## src/rtl/pulse_burst_gen_if.sv

```systemverilog
// Trigger-burst control/status bundle between a stimulus source and the burst generator.
// Pure wiring: no storage, so it adds no latency.
// No backpressure: start is a request that is only honoured while the generator is idle.
interface pulse_burst_gen_if #(
  parameter int WIDTH = 4
);
  logic             start;
  logic             abort;
  logic [WIDTH-1:0] count_in;
  logic             trig_out;
  logic             busy;
  logic             done;
  logic [WIDTH-1:0] remaining;

  // Source side: requests bursts and watches progress.
  modport master (
    output start, abort, count_in,
    input  trig_out, busy, done, remaining
  );

  // Generator side: accepts requests and reports progress.
  modport slave (
    input  start, abort, count_in,
    output trig_out, busy, done, remaining
  );
endinterface

```

## src/rtl/pulse_burst_gen.sv

```systemverilog
// Emits count_in trig pulses (HIGH_CYC high, GAP_CYC low between), then a one-clock done.
// Latency: trig_out rises one clock after an accepted start; every output is a flop.
// No backpressure: start is ignored while busy or done; abort cancels HIGH/GAP bursts.
module pulse_burst_gen #(
  parameter int WIDTH    = 4,
  parameter int HIGH_CYC = 1,
  parameter int GAP_CYC  = 1
) (
  input logic              clk,
  input logic              n_rst,
  pulse_burst_gen_if.slave bus
);

  localparam int PHASE_MAX = (HIGH_CYC > GAP_CYC) ? HIGH_CYC : GAP_CYC;
  localparam int PW        = (PHASE_MAX > 1) ? $clog2(PHASE_MAX) : 1;

  localparam logic [PW-1:0] HIGH_LAST = PW'(HIGH_CYC - 1);
  localparam logic [PW-1:0] GAP_LAST  = PW'(GAP_CYC - 1);

  typedef enum logic [1:0] {
    S_IDLE,
    S_HIGH,
    S_GAP,
    S_DONE
  } state_e;

  state_e           state_q, state_d;
  logic [PW-1:0]    phase_q, phase_d;
  logic [WIDTH-1:0] rem_q,   rem_d;
  logic             trig_q,  trig_d;
  logic             busy_q,  busy_d;
  logic             done_q,  done_d;

  // Next state, phase count and pulses-left; outputs are decoded from the next state
  // so they can be registered alongside it.
  always_comb begin
    state_d = state_q;
    phase_d = phase_q;
    rem_d   = rem_q;

    unique case (state_q)
      S_IDLE: begin
        phase_d = '0;
        rem_d   = '0;
        if (bus.start && !bus.abort) begin
          if (bus.count_in != '0) begin
            rem_d   = bus.count_in;
            state_d = S_HIGH;
          end else begin
            state_d = S_DONE;
          end
        end
      end

      S_HIGH: begin
        if (bus.abort) begin
          state_d = S_IDLE;
          phase_d = '0;
          rem_d   = '0;
        end else if (phase_q == HIGH_LAST) begin
          phase_d = '0;
          // The pulse is counted as completed on its last high clock.
          rem_d   = (rem_q != '0) ? rem_q - WIDTH'(1) : '0;
          state_d = (rem_q <= WIDTH'(1)) ? S_DONE : S_GAP;
        end else begin
          phase_d = phase_q + PW'(1);
        end
      end

      S_GAP: begin
        if (bus.abort) begin
          state_d = S_IDLE;
          phase_d = '0;
          rem_d   = '0;
        end else if (phase_q == GAP_LAST) begin
          phase_d = '0;
          state_d = S_HIGH;
        end else begin
          phase_d = phase_q + PW'(1);
        end
      end

      S_DONE: begin
        // Abort is deliberately ignored here so the done pulse always completes.
        state_d = S_IDLE;
        phase_d = '0;
        rem_d   = '0;
      end

      default: begin
        state_d = S_IDLE;
        phase_d = '0;
        rem_d   = '0;
      end
    endcase

    trig_d = (state_d == S_HIGH);
    busy_d = (state_d == S_HIGH) || (state_d == S_GAP);
    done_d = (state_d == S_DONE);
  end

  // State, counters and registered outputs; reset clears everything without a clock.
  always_ff @(posedge clk or negedge n_rst) begin
    if (!n_rst) begin
      state_q <= S_IDLE;
      phase_q <= '0;
      rem_q   <= '0;
      trig_q  <= 1'b0;
      busy_q  <= 1'b0;
      done_q  <= 1'b0;
    end else begin
      state_q <= state_d;
      phase_q <= phase_d;
      rem_q   <= rem_d;
      trig_q  <= trig_d;
      busy_q  <= busy_d;
      done_q  <= done_d;
    end
  end

  assign bus.trig_out  = trig_q;
  assign bus.busy      = busy_q;
  assign bus.done      = done_q;
  assign bus.remaining = rem_q;

endmodule

```

## src/flat_wrapper.sv

```systemverilog
// flat-port wrapper written by rule: the top's interface ports become plain ports
module pulse_burst_gen_flat 
#(
  parameter int WIDTH    = 4,
  parameter int HIGH_CYC = 1,
  parameter int GAP_CYC  = 1
)
  (clk, n_rst, bus_start, bus_abort, bus_count_in, bus_trig_out, bus_busy, bus_done, bus_remaining);
  pulse_burst_gen_if #(.WIDTH(WIDTH)) bus_i ();
  input logic clk;
  input logic n_rst;
  input wire logic [$bits(bus_i.start)-1:0] bus_start;
  input wire logic [$bits(bus_i.abort)-1:0] bus_abort;
  input wire logic [$bits(bus_i.count_in)-1:0] bus_count_in;
  output wire logic [$bits(bus_i.trig_out)-1:0] bus_trig_out;
  output wire logic [$bits(bus_i.busy)-1:0] bus_busy;
  output wire logic [$bits(bus_i.done)-1:0] bus_done;
  output wire logic [$bits(bus_i.remaining)-1:0] bus_remaining;
  assign bus_i.start = bus_start;
  assign bus_i.abort = bus_abort;
  assign bus_i.count_in = bus_count_in;
  assign bus_trig_out = bus_i.trig_out;
  assign bus_busy = bus_i.busy;
  assign bus_done = bus_i.done;
  assign bus_remaining = bus_i.remaining;
  pulse_burst_gen #(.WIDTH(WIDTH), .HIGH_CYC(HIGH_CYC), .GAP_CYC(GAP_CYC)) u_core (.clk(clk), .n_rst(n_rst), .bus(bus_i));
endmodule
```

## config.mk

```make
export PLATFORM = ihp-sg13g2
export DESIGN_NAME = pulse_burst_gen_flat
export DESIGN_NICKNAME = d
export VERILOG_FILES = /design/src/rtl/pulse_burst_gen_if.sv /design/src/rtl/pulse_burst_gen.sv /design/src/flat_wrapper.sv
export SDC_FILE = /design/constraint.sdc
export NUM_CORES = 1
export LEC_CHECK = 0
export ABC_AREA = 1
export BUFFER_PORTS_ARGS = -buffer_cell sg13g2_buf_4
export CAP_MARGIN = 15
export CORE_AREA = 22 22 85 88
export DETAILED_ROUTE_END_ITERATION = 10
export DIE_AREA = 0 0 107 110
export GPL_TIMING_DRIVEN = 1
export SYNTH_ARGS = -nofsm -noshare
export SYNTH_HDL_FRONTEND = slang
export SYNTH_SLANG_ARGS = --single-unit
```

## constraint.sdc

```tcl
create_clock -name clk -period 0.8 [get_ports clk]
set_input_delay 0 -clock clk [delete_from_list [all_inputs] [get_ports clk]]
set_output_delay 0 -clock clk [all_outputs]
set_load 0.01 [all_outputs]
```

Yosys cells after proc, flatten, opt, wreduce, memory -nomap -nowiden
Cells that the tools add are included.
Storage, ports and cells
  output and inout port bits: 7
  register bits after elaboration: 10
Cells by class
  magnitude comparators: 1
  add/subtract/negate cells: 2
  multiplexer cells: 18
  equality and inequality tests: 8
  reductions and logical operators: 9
Operator list (number)
  2-to-1 mux 4 bit: 6
  case mux 4 bit (4 select lines): 1
  2-to-1 mux 2 bit: 6
  == test 2 bit (second input constant): 4
  case mux 2 bit (4 select lines): 1
  nonzero test 4 bit: 2
  == test 2 x 1 -> 1 bit (second input constant): 2
  <= comparator 4 x 1 -> 1 bit (second input constant): 1
  OR reduction 2 bit: 2
  subtractor 4 x 1 -> 4 bit (second input constant): 1
  2-to-1 mux 1 bit: 3
  inequality test 3 bit (second input constant): 1
  logical NOT 2 bit: 1
  inequality test 2 bit (second input constant): 1
  case mux 1 bit (2 select lines): 1
  AND reduction 2 bit: 1
  adder 1 bit (second input constant): 1
  logical AND 1 bit: 1
  logical NOT 1 bit: 1
  logical OR 1 bit: 1

Longest topological paths before layout
Gate-level depths: netlist of the first run.
  depth in word-level cells: 7
  gate-level depth with buffers: 7
  gate-level depth less buffers: 7

Worst setup path after synthesis of the first run
Ideal clock, no wire load.
  path kind: reg-to-reg
  start: reg u_core.state_q[1]
  end: reg u_core.rem_q[0], in the netlist u_core.bus.remaining[0]
  data arrival time: 579 ps
  clock period less this slack: 699 ps
  cell stages (with the launch flop): 6
  library setup time: 120 ps
  setup slack: 101 ps
  buffers on the path: 0
  path through: dfrbpq_1 -> inv_4 -> nand3b_1 -> a21oi_2 -> nand2b_1 -> nand3_1
Between the ends
  cells in the longest elaborated chain, start to end: 3
  elaborated cells on any way between the ends: 8
  classes of those cells: 5 x eq/ne; 1 x mux; 2 x reduce/logical
Ends and longest elaborated chain
  start, declared: RTL line pulse_burst_gen.sv:27  | state_e state_q, state_d;
  start signal, assigned: RTL line pulse_burst_gen.sv:112  | state_q <= state_d;
  == test 2 x 1 -> 1 bit / == test 2 bit (equally long branches): RTL line pulse_burst_gen.sv:41  | unique case (state_q)
  inequality test 3 bit (no line) / inequality test 2 bit (equally long branches)
  AND reduction 2 bit (no line)
  end signal, assigned: RTL line pulse_burst_gen.sv:114  | rem_q <= rem_d;
  end, declared: RTL line pulse_burst_gen.sv:29  | logic [WIDTH-1:0] rem_q, rem_d;
Several ways; a longest one is shown, not always the timed one.
A chain may end at the register's enable or synchronous reset.

Worst setup path in the final report of the first run
  start: reg u_core.state_q[1]
  end: reg u_core.busy_q, in the netlist u_core.bus.busy
Between the ends
  cells in the longest elaborated chain, start to end: 5
  elaborated cells on any way between the ends: 13
  classes of those cells: 5 x eq/ne; 6 x mux; 2 x reduce/logical
Ends and longest elaborated chain
  2-to-1 mux 2 bit (on tied branches): RTL line pulse_burst_gen.sv:75, pulse_burst_gen.sv:60
  2-to-1 mux 2 bit (on tied branches): RTL line pulse_burst_gen.sv:71, pulse_burst_gen.sv:56
  case mux 2 bit (4 select lines) (*): RTL line pulse_burst_gen.sv:41
  via u_core.state_d[1]: RTL line pulse_burst_gen.sv:27
  == test 2 x 1 -> 1 bit / == test 2 bit (equally long branches): RTL line pulse_burst_gen.sv:98  | busy_d = (state_d == S_HIGH) || (state_d == S_GAP);
  logical OR 1 bit (*): RTL line pulse_burst_gen.sv:98
  via u_core.busy_d: RTL line pulse_burst_gen.sv:31  | logic busy_q, busy_d;
  end signal, assigned: RTL line pulse_burst_gen.sv:116  | busy_q <= busy_d;
  end, declared: RTL line pulse_burst_gen.sv:31
Mark *: on every way through the listed nets, which the timed path passes. The rest lies on a longest branch.

==> run summary, run 1 <==
### Timing
• 0.937 — worst max-slew margin expressed relative to the limit
• 0.739 ns — final period demand of the worst path
• 0.0170 ns — Min Hold Slack
• 0.00317 ns — final clock skew
• 0 — max-slew violation count
• 0 — number of max-fanout violations in the final report
• 0.923 — post-route clock period utilization
• 0 — number of failing hold endpoints at the final stage
• 0 — total of endpoints with negative setup slack in the final report
• 1.35 GHz — achievable clock frequency
• 0.157 ns — transition at the pin with the smallest max-transition slack

### Synth
• 0.520 — part of the Yosys area used for sequential elements
• 17 — post-synthesis cell type count
• 1 — number of warnings reported in the yosys synthesis log
• 9 — flop and latch count out of synthesis
• 63 — Post-Syn Nets
• 15.4 um^2 — synthesized area divided by synthesized cell count
• 55 — Cells after Synth
• 847 um^2 — synthesized area

### Die
• 110 um — vertical extent of the die
• 17 — count of standard-cell rows
• 15 — io pins
• 0.00404 mm^2 — standard cell core area
• 0.0118 mm^2 — Die Footprint
• 0.210 — effective utilization at floorplan
• 0 — TAP cells
• 107 um — Die X-Extent

### GRT
• 459 — via count of the first global-routing pass
• 6 — largest net degree at the start of global routing
• 2810 um — first-pass GRT wire length
• 0 — grt ovf
• 0 — antenna violations before repair
• 0.0226 — total routing resource utilization after global routing

### Pwr
• 1.11 mW — post-route total power
• 961 mW/mm^2 — Power per Cell Area
• 0.00816 V — peak supply drop
• 184 nW — Leakage

### Worst setup path
• reg -> reg — kind of critical path
• 3 — largest driver fanout on the critical path
• 0.21 ns — Worst path max stage delay
• sg13g2_nand2_2 — cell occurring most often along the worst timing path
• 6 — worst reg2reg path depth
• u_core.state_q[1] — timing startpoint of the critical path
• flip-flop — type of element capturing the critical path
• u_core.state_q[1] — launch point of the worst reg-to-reg path
• 0.78 ns — CP Data Arrival Time
• inv_4, nand3b_1, buf_1, nand2_2, nand2_2, nand2_2 — critical-path cell list
• sg13g2_dfrbpq_2 — Max stage delay cell, worst path
• flip-flop — crit start category
• 0.84 ns — Req. time, crit path

### Hold path
• 3 — hold path cells
• bus_count_in[3] — launch point of the worst hold path
• in -> reg — worst hold-check path type

### Routing
• 20.5 um — average wire per cell in the routed design
• 0 — ANT nets after route
• 859 um — wire length the detailed router placed on Metal2
• 0 — total DRC errors in the routed layout
• 776 um — Metal3 wire length
• 400 — number of vias in the routed layout
• 43 — drt first-iter violations
• 4 — number of detailed-route iterations in the first pass
• 1640 um — total length of routed wires
• 0 um — Metal4 routed WL
• 5.00 — number of vias per cell after detailed routing

### Cells and area
• 376 um^2 — area occupied by multi-input gates
• 89 — Total Nets Final
• 36.0% — area grow syn2layout
• 0.388 — ratio of cells with drive above 1 in the final layout
• 0 — ant diodes
• 445 um^2 — Seq. cell area
• 293 — filler instances

### Outcome
• finished clean — outcome

### Clocking
• 3 — CTS Buf Count
• 0.16 ns — clock insertion delay at the later pin of the skew report
• 1 — H-tree level count
• built — CTS tree
• 2 — Clock Path Buffers
• 9 — total number of clock tree sinks
• 0 — Hold Buf Count CTS
• 0.05 ns — clock transition time at the flip-flop clock pins of the worst setup and hold paths
• sg13g2_buf_2 — CTS Root Buffer Type

### Placement
• 14 — count of port buffers added during placement
• 1380 um — detailed-placement wirelength estimate
• 0.491 — placer congestion estimate

### Flow run
• 0 — total of max-cap violations

==> worst paths after layout <==
| check | slack (ns) | to |
|---|---|---|
| hold / removal | 0.02 | u_core.bus.remaining[3] |
| min in group asynchronous | 0.03 | u_core.bus.remaining[3] |
| setup / recovery | 0.06 | u_core.bus.busy |
| hold reg to reg | 0.36 | u_core.bus.remaining[3] |
| setup reg to reg | 0.06 | u_core.bus.busy |
| max in group asynchronous | 0.56 | u_core.bus.busy |
==> layer usage <==
metal,track usage,part of all wire,up-vias
Metal5,0,0,-
Metal4,0,0,0
Metal3,0.0344,0.47,0
Metal2,0.0584,0.53,169
Metal1,-,-,231
==> power by group <==
group	switching (mW)	internal [mW]
sequential	0.0264	0.684
clock	0.0915	0.0780
combinational	0.112	0.116
total	0.229	0.878
==> area by class of cell <==
type,instances,area share
Inverter,7,0.0378
Timing Repair Buffer,21,0.222
Clock inverter,1,0.00472
Sequential cell,9,0.386
Multi-Input combinational cell,39,0.326
Clock buffer,3,0.0236
==> metrics by stage <==
stage	setup WS (ns)	instance area [um^2]	utilization	TNS [ns]	std cells
after floorplan	0.101	847	-	0	55
after global placement	0.0411	1090	0.269	0	74
after detailed placement	0.00348	1090	0.269	0	74
after CTS	0.00118	1130	0.280	0	78
after global routing	-0.00977	1150	0.285	-0.0168	80
final	0.0613	1150	0.285	0	80
==> synthesized netlist by cell type, drive strengths merged <==
library cell,instances,area share
and2,1,0.011
a21oi,4,0.049
nand3b,1,0.015
inv,7,0.051
dfrbpq,9,0.52
nor3,3,0.032
nand2,15,0.15
nor2b,1,0.015
o21ai,2,0.021
nand2b,1,0.011
nor2,5,0.047
nand3,4,0.043
xnor2,2,0.034
==> registers in the layout, summed over array words and instances, names as in the netlist <==
| name | cells |
|---|---|
| u_core.state_q | 2 |
| u_core.bus.trig_out | 1 |
| u_core.bus.done | 1 |
| u_core.bus.remaining | 4 |
| u_core.bus.busy | 1 |
==> kinds of logic (layout without fill, tap and decap cells) <==
group / after synthesis / in the layout / synth area share
compound gates: 6 / 6 / 0.0707
buf+inv: 7 / 32 / 0.0514
simple gates: 31 / 31 / 0.323
xor+xnor: 2 / 2 / 0.0343
flops: 9 / 9 / 0.520
==> what timing repair did <==
action | in CTS | in global routing
gates resized for setup | 2 | 3
pin swaps | 0 | 1
endpoints found under the hold margin | 0 | 0
cloned | 0 | 0
setup buffers | 0 | 2
endpoints found under the setup margin | 2 | 5
==> layout by cell type, fill, tap and decap left out <==
cell and count:
sg13g2_a21oi_2 2, sg13g2_a21oi_1 2, sg13g2_dfrbpq_1 7, sg13g2_nor3_2 1
sg13g2_nor2_1 4, sg13g2_nor2b_2 1, sg13g2_buf_1 6, sg13g2_buf_4 14
sg13g2_nor3_1 2, sg13g2_nand3b_1 1, sg13g2_buf_2 4, sg13g2_inv_4 1
sg13g2_nand2_1 10, sg13g2_and2_1 1, sg13g2_dfrbpq_2 2, sg13g2_nand2_2 5
sg13g2_nor2_2 1, sg13g2_inv_1 7, sg13g2_o21ai_1 2, sg13g2_nand2b_1 1
sg13g2_nand3_1 4, sg13g2_xnor2_1 2
==> worst max-delay path, delay by kind of cell (launching register included) <==
family	cells	cell delay [ns]
simple gates	4	0.27
flops	1	0.21
buf+inv	2	0.15
(Power assumes the default switching activity.)
==> inputs of run 2 (changes only) <==
==> constraint.sdc (replaced) <==
create_clock -name clk -period 0.85 [get_ports clk]
set_input_delay 0 -clock clk [delete_from_list [all_inputs] [get_ports clk]]
set_output_delay 0 -clock clk [all_outputs]
set_load 0.01 [all_outputs]
==> run summary, run 2 (synthesized netlist as in run 1, its figures left out) <==
### Pwr
• 0.217 mW — Switching Power
• 911 mW/mm^2 — Power per Cell Area
• 0.208 — net switching fraction of the power
• 0.153 — clock share of power
• 0.00550 V — peak supply drop
• 0.200 — relative contribution of combinational cells to total power
• 0.646 — proportion of power drawn by flip-flops and latches
• 186 nW — Leakage
• 0.825 mW — Internal Power

### Worst setup path
• 0 — Buffers & Inverters on Critical Path
• simple AND/OR/NAND/NOR gates — kind of cell with the highest combined delay on the critical path
• 0.89 ns — Req. time, crit path
• sg13g2_dfrbpq_1 — Max stage delay cell, worst path
• 0.23 ns — Worst path max stage delay
• 7 — depth of the critical timing path with buffers and inverters included
• 0.82 ns — CP Data Arrival Time
• 7 — worst reg2reg path depth
• u_core.state_q[0] — launch point of the worst reg-to-reg path
• reg -> reg — kind of critical path
• 0.06 ns — setup slack of the worst register-to-register path
• u_core.bus.busy — Worst R2R End
• flip-flop — crit start category
• 4 — largest driver fanout on the critical path
• nor2_2, nand2_2, nor2b_2, nand2_2, nand2_2, nand2_2, nand2_2 — critical-path cell list
• flip-flop — type of element capturing the critical path
• sg13g2_nand2_2 — cell occurring most often along the worst timing path

### Routing
• 407 — number of vias in the routed layout
• 5.36 — number of vias per cell after detailed routing
• 22 um — Metal4 routed WL
• 1650 um — total length of routed wires
• 4 — number of detailed-route iterations in the first pass
• 34 — drt first-iter violations
• 839 um — wire length the detailed router placed on Metal2
• 0 — ANT nets after route
• 21.8 um — average wire per cell in the routed design
• 0 — total DRC errors in the routed layout
• 791 um — Metal3 wire length

### Cells and area
• 85 — Total Nets Final
• 0.408 — ratio of cells with drive above 1 in the final layout
• 34.9% — area grow syn2layout
• 284 — filler instances
• sg13g2_buf_4 — most common cell after layout, fill and taps aside
• 14 x sg13g2_buf_4, 10 x sg13g2_nand2_1, 9 x sg13g2_dfrbpq_1 — most frequent cells in the layout
• 76 — post-route insts no fill
• 0 — ant diodes
• 4 — flip-flop count of the largest register, all copies and words added
• 0.283 — share of the core filled with cells

### Die
• 0.00404 mm^2 — standard cell core area
• 0.0118 mm^2 — Die Footprint
• 17 — count of standard-cell rows
• 107 um — Die X-Extent
• 110 um — vertical extent of the die
• 15 — io pins
• 0.210 — effective utilization at floorplan
• 0 — TAP cells

### Timing
• 0.786 ns — final period demand of the worst path
• 0.163 ns — transition at the pin with the smallest max-transition slack
• 1.27 GHz — achievable clock frequency
• 0 — max-slew violation count
• 0 — number of failing hold endpoints at the final stage
• 0 — total of endpoints with negative setup slack in the final report
• 0 — number of max-fanout violations in the final report
• 0.935 — worst max-slew margin expressed relative to the limit
• 0.00553 ns — final clock skew
• 0.924 — post-route clock period utilization

### Clocking
• built — CTS tree
• 0.16 ns — clock insertion delay at the later pin of the skew report
• 1 — H-tree level count
• 2 — Clock Path Buffers
• 0.05 ns — clock transition time at the flip-flop clock pins of the worst setup and hold paths
• sg13g2_buf_2 — CTS Root Buffer Type
• 9 — total number of clock tree sinks
• 3 — CTS Buf Count
• 0 — Hold Buf Count CTS

### GRT
• 0 — grt ovf
• 6 — largest net degree at the start of global routing
• 0 — antenna violations before repair
• 414 — via count of the first global-routing pass
• 0.0214 — total routing resource utilization after global routing
• 2580 um — first-pass GRT wire length

### Outcome
• finished clean — outcome

### Placement
• 70 — DP Cell Count
• 14 — count of port buffers added during placement
• 0.491 — placer congestion estimate
• 1320 um — detailed-placement wirelength estimate

### Hold path
• bus_count_in[3] — launch point of the worst hold path
• in -> reg — worst hold-check path type
• u_core.bus.remaining[3] — Hold Path Sink
• 3 — hold path cells

### Flow run
• 0 — total of max-cap violations

## run 2: changes by cell type in the layout (fill, tap and decap cells not counted)
cell and change:
sg13g2_buf_1 -5, sg13g2_buf_8 +1, sg13g2_dfrbpq_1 +2, sg13g2_nor3_1 -1, sg13g2_nor3_2 +1, sg13g2_dfrbpq_2 -2
## run 2: worst max-delay path by stage
stage	start	end	slack, ns
after global placement	u_core.state_q[1]	u_core.bus.remaining[0]	0.07
final	u_core.state_q[0]	u_core.bus.busy	0.06
after CTS	u_core.state_q[1]	u_core.bus.remaining[3]	0.03
after global routing	u_core.state_q[0]	u_core.bus.remaining[3]	-0.01
after detailed placement	u_core.state_q[1]	u_core.bus.remaining[3]	0.05
after floorplan	u_core.state_q[1]	u_core.bus.remaining[0]	0.15
## run 2: area by class of cell
class,count,area (um^2),share of cell area
Clock buffer,3,27.2,0.0238
Clock inverter,1,5.44,0.00476
Inverter,7,43.5,0.0381
Multi-Input combinational cell,39,383,0.335
Sequential cell,9,441,0.386
Timing Repair Buffer,17,243,0.213
## run 2: metrics by stage
step | hold WS (ns) | setup slack [ns] | TNS (ns) | total power [mW] | area [um^2]
after floorplan | 0.0970 | 0.151 | 0 | 0.775 | 847
after global placement | 0.185 | 0.0713 | 0 | 0.868 | 1060
after detailed placement | 0.190 | 0.0475 | 0 | 0.871 | 1060
after CTS | 0.0192 | 0.0309 | 0 | 1.03 | 1090
after global routing | 0.0168 | -0.0144 | -0.0144 | 1.09 | 1140
final | 0.0164 | 0.0644 | 0 | 1.04 | 1140
## run 2: layer usage
| metal | share of wire | GRT usage |
|---|---|---|
| Metal2 | 0.51 | 0.0527 |
| Metal3 | 0.48 | 0.0347 |
| Metal4 | 0.013 | 0 |
| Metal5 | 0 | 0 |
## run 2: power groups by stage
stage / Clock (mW) / Sequential [mW] / Combinational (mW)
finish: 0.160 / 0.673 / 0.209
global placement: 0 / 0.680 / 0.188
CTS: 0.165 / 0.672 / 0.192
detailed placement: 0 / 0.680 / 0.191
floorplan: 0 / 0.681 / 0.0942
global route: 0.180 / 0.677 / 0.229
## run 2: tightest hold or removal path: cells and delay by family
kind / cells / cell delay [ns]
AO/OA/AOI/OAI: 1 / 0.04
AND/OR/NAND/NOR: 1 / 0.04
buffers and inverters: 1 / 0.06
## run 2: timing repair
| action | in CTS | in global routing |
|---|---|---|
| endpoints found under the setup margin | 0 | 6 |
| gates resized for setup | 0 | 3 |
| setup buffers | 0 | 2 |
